==> config.mk <==
export PLATFORM = ihp-sg13g2
export DESIGN_NAME = rst_sequencer
export DESIGN_NICKNAME = d
export VERILOG_FILES = /design/src/rtl/rst_sequencer.sv
export SDC_FILE = /design/constraint.sdc
export NUM_CORES = 1
export LEC_CHECK = 0
export ABC_AREA = 1
export BUFFER_PORTS_ARGS = -buffer_cell sg13g2_buf_4
export CAP_MARGIN = 30
export CORE_MARGIN = 20
export CORE_UTILIZATION = 40
export CTS_CLUSTER_DIAMETER = 100
export CTS_CLUSTER_SIZE = 5
export DETAILED_ROUTE_END_ITERATION = 16
export SYNTH_ARGS = -nofsm -noshare
export SYNTH_HDL_FRONTEND = slang
export SYNTH_SLANG_ARGS = --single-unit
==> constraint.sdc <==
create_clock -name sys_clk -period 2.23 [get_ports sys_clk]
set_clock_uncertainty 0.05 [all_clocks]
set_input_delay 0.5575 -clock sys_clk [delete_from_list [all_inputs] [get_ports sys_clk]]
set_output_delay 0.5575 -clock sys_clk [all_outputs]
set_load 0.05 [all_outputs]
==> src/rtl/rst_sequencer.sv <==
// rtl/rst_sequencer.sv - parametrised multi-channel reset sequencer
//
// Holds every reset channel asserted for HOLD_CYCLES after any reset cause,
// waits for LOCK_FILTER consecutive cycles of lock_in, then releases the
// channels one at a time in ascending index order, each after its own delay.
//
// Ports:
//   sys_clk        in   sole clock
//   sys_rst        in   synchronous active-high reset
//   trigger_reset  in   level-sensitive software/button reset request
//   lock_in        in   combined PLL/DCM lock, already in sys_clk domain
//   rst_out        out  per-channel resets, polarity selected by INV_MASK
//   stage          out  number of channels released so far
//   done           out  high once every channel is released
module rst_sequencer #(
    parameter int                   N_OUT       = 4,
    parameter int                   CW          = 20,
    parameter logic [CW-1:0]        HOLD_CYCLES = {CW{1'b1}},
    parameter int                   LOCK_FILTER = 16,
    parameter logic [N_OUT*CW-1:0]  DELAYS      = {N_OUT{CW'(128)}},
    parameter logic [N_OUT-1:0]     INV_MASK    = '0,
    localparam int                  SW          = $clog2(N_OUT + 1)
) (
    input  logic             sys_clk,
    input  logic             sys_rst,
    input  logic             trigger_reset,
    input  logic             lock_in,
    output logic [N_OUT-1:0] rst_out,
    output logic [SW-1:0]    stage,
    output logic             done
);

    if (HOLD_CYCLES == '0) begin : g_bad_hold
        $error("rst_sequencer: HOLD_CYCLES must be nonzero");
    end
    if (LOCK_FILTER < 1) begin : g_bad_filter
        $error("rst_sequencer: LOCK_FILTER must be at least 1");
    end
    if (N_OUT < 1 || N_OUT > 16) begin : g_bad_nout
        $error("rst_sequencer: N_OUT must be in 1..16");
    end

    typedef enum logic [1:0] {
        ST_ASSERT    = 2'd0,
        ST_WAIT_LOCK = 2'd1,
        ST_SEQ       = 2'd2,
        ST_RUN       = 2'd3
    } state_t;

    localparam logic [CW-1:0] FILT_LAST  = CW'(LOCK_FILTER - 1);
    localparam logic [SW-1:0] STAGE_LAST = SW'(N_OUT - 1);

    state_t           r_state;
    logic [CW-1:0]    r_cnt;
    logic [CW-1:0]    r_filt;
    logic [N_OUT-1:0] r_a;      // internal assert vector, 1 = channel held in reset
    logic [SW-1:0]    r_stage;
    logic             r_done;

    logic [CW-1:0]    w_next_delay;
    logic             w_abort;

    // Delay for the channel after the one currently being released.
    always_comb begin
        w_next_delay = '0;
        for (int i = 1; i < N_OUT; i++) begin
            if (r_stage == SW'(i - 1)) begin
                w_next_delay = DELAYS[i*CW +: CW];
            end
        end
    end

    // sys_rst, trigger_reset and lock loss all perform the same reload, so
    // their relative priority collapses into a single OR. Lock loss only
    // counts once sequencing has begun; before that the filter handles it.
    assign w_abort = sys_rst | trigger_reset |
                     (~lock_in & ((r_state == ST_SEQ) | (r_state == ST_RUN)));

    always_ff @(posedge sys_clk) begin
        if (w_abort) begin
            r_state <= ST_ASSERT;
            r_a     <= '1;
            r_cnt   <= HOLD_CYCLES - 1'b1;
            r_filt  <= '0;
            r_stage <= '0;
            r_done  <= 1'b0;
        end else begin
            case (r_state)
                ST_ASSERT: begin
                    if (r_cnt == '0) begin
                        r_state <= ST_WAIT_LOCK;
                        r_filt  <= '0;
                    end else begin
                        r_cnt <= r_cnt - 1'b1;
                    end
                end
                ST_WAIT_LOCK: begin
                    if (!lock_in) begin
                        r_filt <= '0;
                    end else if (r_filt == FILT_LAST) begin
                        r_state <= ST_SEQ;
                        r_cnt   <= DELAYS[0 +: CW];
                        r_stage <= '0;
                    end else begin
                        r_filt <= r_filt + 1'b1;
                    end
                end
                ST_SEQ: begin
                    if (r_cnt == '0) begin
                        for (int i = 0; i < N_OUT; i++) begin
                            if (r_stage == SW'(i)) begin
                                r_a[i] <= 1'b0;
                            end
                        end
                        r_stage <= r_stage + 1'b1;
                        if (r_stage == STAGE_LAST) begin
                            r_state <= ST_RUN;
                            r_done  <= 1'b1;
                        end else begin
                            r_cnt <= w_next_delay;
                        end
                    end else begin
                        r_cnt <= r_cnt - 1'b1;
                    end
                end
                ST_RUN: begin
                    r_a    <= '0;
                    r_done <= 1'b1;
                end
                default: begin
                    r_state <= ST_ASSERT;
                    r_a     <= '1;
                    r_cnt   <= HOLD_CYCLES - 1'b1;
                end
            endcase
        end
    end

    assign rst_out = r_a ^ INV_MASK;
    assign stage   = r_stage;
    assign done    = r_done;

endmodule

**Word level (Yosys, flattened, before mapping)**

Cells that the tools add are included.
Widths: inputs -> output; s select.

- Bits in registers: 50
- Bits of input ports: 4
- Output and inout bits: 8

- $add $sub $neg: 3
- Eq/ne operators: 18
- Muxes and demuxes: 32
- Bitwise operators: 5
- Reduce and logical (&&, ||, !) cells: 15

Operator list:

| kind | count |
|---|---|
| $mux 20 | 9 |
| $pmux 20 s3 | 1 |
| $pmux 20 s2 | 1 |
| $add 20x1->20 const B | 1 |
| $eq 20x4->1 const B | 1 |
| $logic_not 20->1 | 1 |
| $sub 20x1->20 const B | 1 |
| $mux 8 | 2 |
| $reduce_and 3->1 | 5 |
| $mux 2 | 5 |
| $ne 2x2->1 const B | 5 |
| $mux 3 | 3 |
| $ne 2x1->1 const B | 4 |
| $pmux 4 s2 | 1 |
| $eq 3x2->1 const B | 2 |
| $mux 1 | 6 |
| $ne 3x3->1 const B | 2 |
| $pmux 2 s3 | 1 |
| $pmux 3 s2 | 1 |
| $reduce_and 6->1 | 1 |
| $reduce_bool 2->1 | 3 |
| $reduce_and 5->1 | 1 |
| $eq 2x2->1 const B | 2 |
| $mux 4 | 1 |
| other kinds (11) | 13 |

**Depth between registers and ports, before layout**

Gate-level depths: netlist of the first run.

- Depth in word-level cells: 7
- Depth in mapped cells: 15
- Gate-level depth less buffers: 15

**Worst setup path before layout of the first run**

Ideal clock, no wire load.

- Path kind: register to register
- Start: reg r_cnt[0]
- End: reg r_filt[4]
- Setup time: 0.123 ns
- Arrival time: 1.867 ns
- Required time: 2.057 ns
- Slack: 0.190 ns
- Stages on the path, launching flop included: 13
- Path buffers: 2
- Cells stage by stage: dfrbpq_1 > nor2_2 > nand4_1 > nor3_2 > nand4_1 > nor3_2 > nand4_1 > nor3_2 > nor2b_1 > buf_4 > o21ai_1 > buf_8 > nor3_1

- Word-level cells in the longest chain between the ends: 3

Ends and longest elaborated chain:

| what | RTL line | source |
|---|---|---|
| from (decl) | 54 | `logic [CW-1:0] r_cnt;` |
| from (signal assigned) | 83 | `r_cnt <= HOLD_CYCLES - 1'b1;` |
| from (signal assigned) | 94 | `r_cnt <= r_cnt - 1'b1;` |
| from (signal assigned) | 102 | `r_cnt <= DELAYS[0 +: CW];` |
| $logic_not 20->1 | 90 | `if (r_cnt == '0) begin` |
| $ne 2x2->1 (no source line) | - |  |
| $reduce_and 3->1 (no source line) | - |  |
| to (signal assigned) | 105 | `r_filt <= r_filt + 1'b1;` |
| to (decl) | 55 | `logic [CW-1:0] r_filt;` |

Every way passes these cells.
A chain may end at the register's enable or synchronous reset.

**Worst setup path after layout of the first run**

- Start: reg r_cnt[0]
- End: reg r_cnt[15]

- Word-level cells in the longest chain between the ends: 3
- Elaborated cells on any way between the ends: 8

Ends and longest elaborated chain:

| what | RTL line | source |
|---|---|---|
| $sub 20x1->20 / $logic_not 20->1 (equally long branches) | - |  |
| $mux 20, or another cell as far along | 109 | `if (r_cnt == '0) begin` |
| $pmux 20 s3 / $reduce_and 5->1 (equally long branches) | - |  |

Several ways; a longest one is shown, not always the timed one. The select of a mux whose other input is x is not followed.

==> flow_summary_export.csv, run 1 <==
group,metric,value,unit
placement,dp.cells,435,
min_path,hold_path_class,"reg -> reg",
pwr,p_comb_share,2.0,%
pwr,p_leak,424,nW
die,tapCellCount,0,
critical_path,crit_type,"reg -> reg",
critical_path,worstPathArrival,2.04,ns
global_route,grt_overflow,0,
critical_path,start_kind,"flop",
pwr,switching_share,14.6,%
die,die_h,153,µm
pwr,switchingPower,0.000225,W
clock_tree,cts_tree,"built",
die,io_pins,12,
cells_and_area,diodes,0,
drt,vias,2409,
pwr,p_seq_share,74.8,%
run_status,status,"complete, no violations",
critical_path,path_cells,"nor2_2, nand4_1, nor3_2, nand4_1, nor3_2, nand3_1, nor2_1, nand3_1, nand2_2, buf_1, a21oi_1, nand2_1, nand3_1",
drt,drt_pre_antenna_iters,6,
clock_tree,h-tree-depth,3,
critical_path,r2r_slack,0.25,ns
sta,final.setup.tns,0,ns
clock_tree,cts_buffers,9,
drt,drt_iter0_markers,87,
drt,viasPerCell,5.33,
clock_tree,clkTransAtPathRegs,0.05,ns
cells_and_area,nFillCells,760,
critical_path,cp_slowest_cell,"dfrbpq_1",
synthesis,synth_cell_types,26,
clock_tree,cts.sinks,50,
cells_and_area,drive_above_1_share,6.42,%
global_route,antenna_found_initial,0,
pwr,p_clk_share,23.1,%
pwr,ir_drop,3500,µV
die,rows,29,
global_route,grt_pass1_vias,2399,
global_route,grt_max_degree,9,
die,dieWidth,153,µm
sta,rsz0062_at_grt,"false",
cells_and_area,area_delta_synth_final,14.5,%
die,core,0.0124,mm²
clock_tree,root_buffer,"buf_4",
placement,gp_congestion,0.489,
sta,setup_violations,0,
cells_and_area,fin_cells,452,
clock_tree,cts.path.max_buffers,2,
sta,min_period,1.98,ns
drt,wirelength,7.79,mm
sta,layout_worst_path_cycle_share,88.9,%
die,initial_core_util,41.3,%
die,dieArea,0.0234,mm²
sta,relSlewSlack,86.3,%
sta,hold_viol,0,
drt,drc_errors,0,
drt,wirelength_metal2,4.07,mm
drt,wl_per_cell,17.2,µm
synthesis,yosys_register_bits,50,
critical_path,required,2.28,ns
clock_tree,clock_latency,0.24,ns
critical_path,cp_common_cell,"nand3_1",
cells_and_area,fin_util,47.3,%
critical_path,critical-path-max-stage-delay,0.22,ns
pwr,power.total,0.00154,W
critical_path,critPathCaptureType,"flop",
placement,dp_hpwl,6.09,mm
synthesis,synth.yosys.warnings,1,
placement,port_buffers,11,
synthesis,syn_area,0.00511,mm²
global_route,track_usage,4.77,%
drt,drtAntennaViolNets,0,
cells_and_area,design_area,0.00585,mm²
pwr,p_int,0.00132,W
placement,place_area,0.00567,mm²
global_route,grt_pass1_wl,13.2,mm
job,drv_cap,0,
synthesis,synth_cells,362,
sta,max_freq,0.505,GHz
cells_and_area,nNetsFinal,452,
critical_path,critPathMaxFanout,8,
sta,final_max_slew_viol_count,0,
synthesis,seq_area_frac_synth,47.9,%
sta,drv_fanout,0,
drt,wl_metal4,89,µm
sta,worstMarginPinSlew,0.343,ns
synthesis,syn_area_per_cell,14.1,µm²
pwr,p_per_area,264,mW/mm²
drt,route.metal3.wl,3.62,mm
==> what timing repair did <==
action,in CTS,in global routing
endpoints found under the hold margin,0,0
hold buffers,0,0
resized for setup,0,1
setup buffers,0,2
setup endpoints to repair,0,5
==> per-layer routing <==
metal	part of all wire, %	up-vias	global-route usage (%)
Metal1	-	1360	-
Metal2	52	1024	11.3
Metal3	47	25	8.15
Metal4	1.1	0	0
Metal5	0	-	0
==> kinds of logic (layout without fill, tap and decap cells) <==
kind of cell	count (synthesis)	after routing	share of synthesized area, %
XOR/XNOR	8	8	2.27
other	1	50	0.142
flip-flops	50	50	47.9
AND/OR/NAND/NOR	208	208	33.9
AO/OA/AOI/OAI	52	52	9.69
buffers and inverters	43	84	6.00
==> cell type report <==
cell class / instances / area [µm²] / share of cell area (%)
tie cells: 50 / 363 / 6.20
clock buffers: 9 / 131 / 2.23
repair buffers: 37 / 350 / 5.99
inverters: 32 / 174 / 2.98
multi-input cells: 268 / 2350 / 40.2
flip-flops and latches: 50 / 2450 / 41.9
clock inverters: 6 / 32.7 / 0.558
==> state kept, by name, indices dropped and copies added, names as in the netlist <==
register	count
done	1
r_cnt	20
r_filt	20
r_state	2
rst_out	4
stage	3
==> power groups by stage <==
stage	Combinational (W)	Sequential [W]	Clock, W
after floorplan	0.0000238	0.00117	0
after global placement	0.0000307	0.00117	0
after detailed placement	0.0000306	0.00117	0
after CTS	0.0000306	0.00115	0.000375
after global routing	0.0000364	0.00115	0.000409
final	0.0000314	0.00115	0.000357
==> metrics by stage <==
stage                     hold slack (ns)  setup slack [ns]
after floorplan                     0.212             0.190
after global placement              0.225             0.182
after detailed placement            0.230             0.164
after CTS                           0.242             0.222
after global routing                0.265           0.00854
final                               0.246             0.249
==> worst max-delay path, delay by kind of cell, from the launching register on <==
kind	cells	cell delay [ns]
compound gates	1	0.06
simple gates	11	1.37
flops	1	0.22
buf+inv	1	0.16
==> cell usage after synthesis <==
| library cell | instances | area, µm² |
|---|---|---|
| o21ai_1 | 17 | 154 |
| buf_1 | 4 | 29.0 |
| a21oi_1 | 28 | 254 |
| nor3_2 | 4 | 65.3 |
| buf_2 | 3 | 27.2 |
| and2_1 | 1 | 9.07 |
| nand2b_1 | 3 | 27.2 |
| nand3b_1 | 1 | 12.7 |
| a22oi_1 | 1 | 10.8 |
| tiehi | 1 | 7.26 |
| dfrbpq_1 | 50 | 2450 |
| nor2_1 | 37 | 269 |
| xor2_1 | 4 | 58.1 |
| inv_1 | 32 | 174 |
| nor2b_1 | 13 | 118 |
| nor2_2 | 2 | 21.8 |
| a21o_1 | 6 | 76.2 |
| nand4_1 | 5 | 54.4 |
| nand2_2 | 1 | 10.9 |
| nand2_1 | 78 | 566 |
| xnor2_1 | 4 | 58.1 |
| nor3_1 | 17 | 154 |
| nor4_1 | 5 | 54.4 |
| buf_4 | 2 | 29.0 |
| nand3_1 | 41 | 372 |
| buf_8 | 2 | 47.2 |
==> worst paths after layout <==
path                  start   endpoint  cells past startpoint
setup / recovery   r_cnt[0]  r_cnt[15]                     13
hold / removal    r_filt[3]  r_filt[3]                      2
setup reg to reg   r_cnt[0]  r_cnt[15]                     13
hold reg to reg   r_filt[3]  r_filt[3]                      2
==> cell usage in the layout, fill, tap and decap left out, drive strengths merged, types with 5 or more instances in the layout <==
master and instances:
nor3 21, nand4 5, a21o 6, o21ai 17, nor4 5, buf 46
tiehi 50, dfrbpq 50, nor2 39, inv 38, nand3 41, a21oi 28
nand2 79, nor2b 13
Note: power is estimated with default switching activity, not from simulation.
==> inputs of run 2 (changes only) <==
Settings changed: CAP_MARGIN 30 to 20, CORE_UTILIZATION 40 to 61, PLACE_DENSITY set to 0.82.
Clock period 2.23 ns to 2.1 ns, I/O delays scaled along.
==> flow_summary_export.csv, run 2 (synthesized netlist as in run 1, its figures left out) <==
group,metric,value,unit
job,drv_cap,0,
drt,drt_pre_antenna_iters,4,
critical_path,critical-path-max-stage-delay,0.22,ns
run_status,status,"complete, no violations",
critical_path,crit_type,"reg -> reg",
drt,vias,2495,
sta,max_freq,0.502,GHz
cells_and_area,drive_above_1_share,8.04,%
cells_and_area,nFillCells,392,
critical_path,required,2.15,ns
critical_path,cp_num_buf_inv,3,
clock_tree,root_buffer,"buf_4",
sta,drv_fanout,0,
drt,route.metal3.wl,3.31,mm
clock_tree,h-tree-depth,3,
placement,port_buffers,11,
pwr,ir_drop,5740,µV
global_route,grt_max_degree,9,
critical_path,startpoint,"r_cnt[0]",
critical_path,critPathMaxFanout,8,
clock_tree,cts.sinks,50,
drt,drtAntennaViolNets,0,
drt,viasPerCell,5.42,
placement,dp_hpwl,6.33,mm
sta,worstMarginPinSlew,0.368,ns
drt,wirelength_metal2,4.67,mm
critical_path,critPathCaptureType,"flop",
global_route,grt_pass1_vias,2440,
sta,hold_viol,0,
die,initial_core_util,64.4,%
drt,drt_iter0_markers,152,
die,rows,23,
clock_tree,cts_tree,"built",
placement,gp_congestion,0.491,
cells_and_area,final_cell_mix,"77 x nand2_1, 50 x dfrbpq_1, 50 x tiehi",
die,dieArea,0.0173,mm²
placement,dp.cells,437,
pwr,p_per_area,276,mW/mm²
die,dieWidth,132,µm
global_route,antenna_found_initial,0,
drt,wl_per_cell,18.0,µm
sta,min_period,1.99,ns
clock_tree,cts.path.max_buffers,2,
die,die_h,132,µm
cells_and_area,fin_util,74.8,%
sta,final_max_slew_viol_count,0,
critical_path,start_kind,"flop",
pwr,p_leak,148,nW
sta,relSlewSlack,85.3,%
sta,setup_violations,0,
drt,top_layer,"Metal4",
cells_and_area,fin_cells,460,
pwr,power.total,0.00164,W
sta,layout_setup_ws,0.110,ns
drt,drc_errors,0,
global_route,grt_overflow,0,
drt,wirelength,8.30,mm
min_path,hold_path_class,"reg -> reg",
placement,post-place-ws,0.0672,ns
critical_path,crit_family,"simple AND/OR/NAND/NOR gates",
die,tapCellCount,0,
cells_and_area,area_delta_synth_final,16.0,%
clock_tree,clock_latency,0.23,ns
cells_and_area,final_common_cell,"nand2_1",
global_route,track_usage,6.91,%
global_route,grt_pass1_wl,13.9,mm
critical_path,rr_startpoint,"r_cnt[0]",
die,io_pins,12,
critical_path,worstPathArrival,2.04,ns
sta,layout_worst_path_cycle_share,94.8,%
critical_path,path_cells,"nor2_2, nand4_1, nor3_2, nand4_1, nor3_2, nand4_1, buf_2, nor3_2, nor2b_1, buf_1, buf_1, nor2_1, nor2_1, nor3_1",
cells_and_area,diodes,0,
cells_and_area,nNetsFinal,460,
min_path,min_from,"r_filt[3]",
critical_path,cp_slowest_cell,"dfrbpq_1",
die,core,0.00793,mm²
sta,final.setup.tns,0,ns
clock_tree,cts_buffers,9,
clock_tree,clkTransAtPathRegs,0.05,ns
drt,wl_metal4,323,µm
## run 2: what timing repair did
item / CTS / global route
setup buffers: 0 / 8
resized for setup: 0 / 8
hold buffers: 0 / 0
setup endpoints to repair: 0 / 33
## run 2: final timing paths
path,cells after the start,slack [ns],to
max,14,0.11,r_filt[15]
min,2,0.25,r_filt[3]
max reg2reg,14,0.11,r_filt[15]
min reg2reg,2,0.25,r_filt[3]
## run 2: cell type report
class,instances,area [µm²],share of cell area (%)
Multi-Input combinational cell,268,2360,39.8
Clock buffer,9,131,2.20
Sequential cell,50,2450,41.3
Clock inverter,6,32.7,0.551
Timing Repair Buffer,45,417,7.04
Inverter,32,174,2.94
Tie cell,50,363,6.12
## run 2: where the power goes
group | internal, W | total [W] | switching, W
Sequential | 0.00122 | 0.00123 | 0.00000218
Combinational | 0.00000910 | 0.0000341 | 0.0000250
Clock | 0.000167 | 0.000379 | 0.000212
## run 2: worst register-to-register path, stage delays in order (launching register included)
cell,delay (ns)
dfrbpq_1,0.22
nor2_2,0.09
nand4_1,0.15
nor3_2,0.11
nand4_1,0.15
nor3_2,0.14
nand4_1,0.13
buf_2,0.12
nor3_2,0.06
nor2b_1,0.05
buf_1,0.13
buf_1,0.17
nor2_1,0.12
nor2_1,0.06
nor3_1,0.09
## run 2: through the flow
step / hold slack (ns) / area [µm²]
6_report: 0.250 / 5930
5_1_grt: 0.266 / 5930
4_1_cts: 0.246 / 5840
3_5_place_dp: 0.232 / 5680
3_3_place_gp: 0.224 / 5680
2_1_floorplan: 0.212 / 5460
## run 2: routing by layer
metal	vias to the layer above	track usage, %
Metal3	64	9.96
Metal1	1375	-
Metal5	-	0
Metal4	0	0
Metal2	1056	18.8
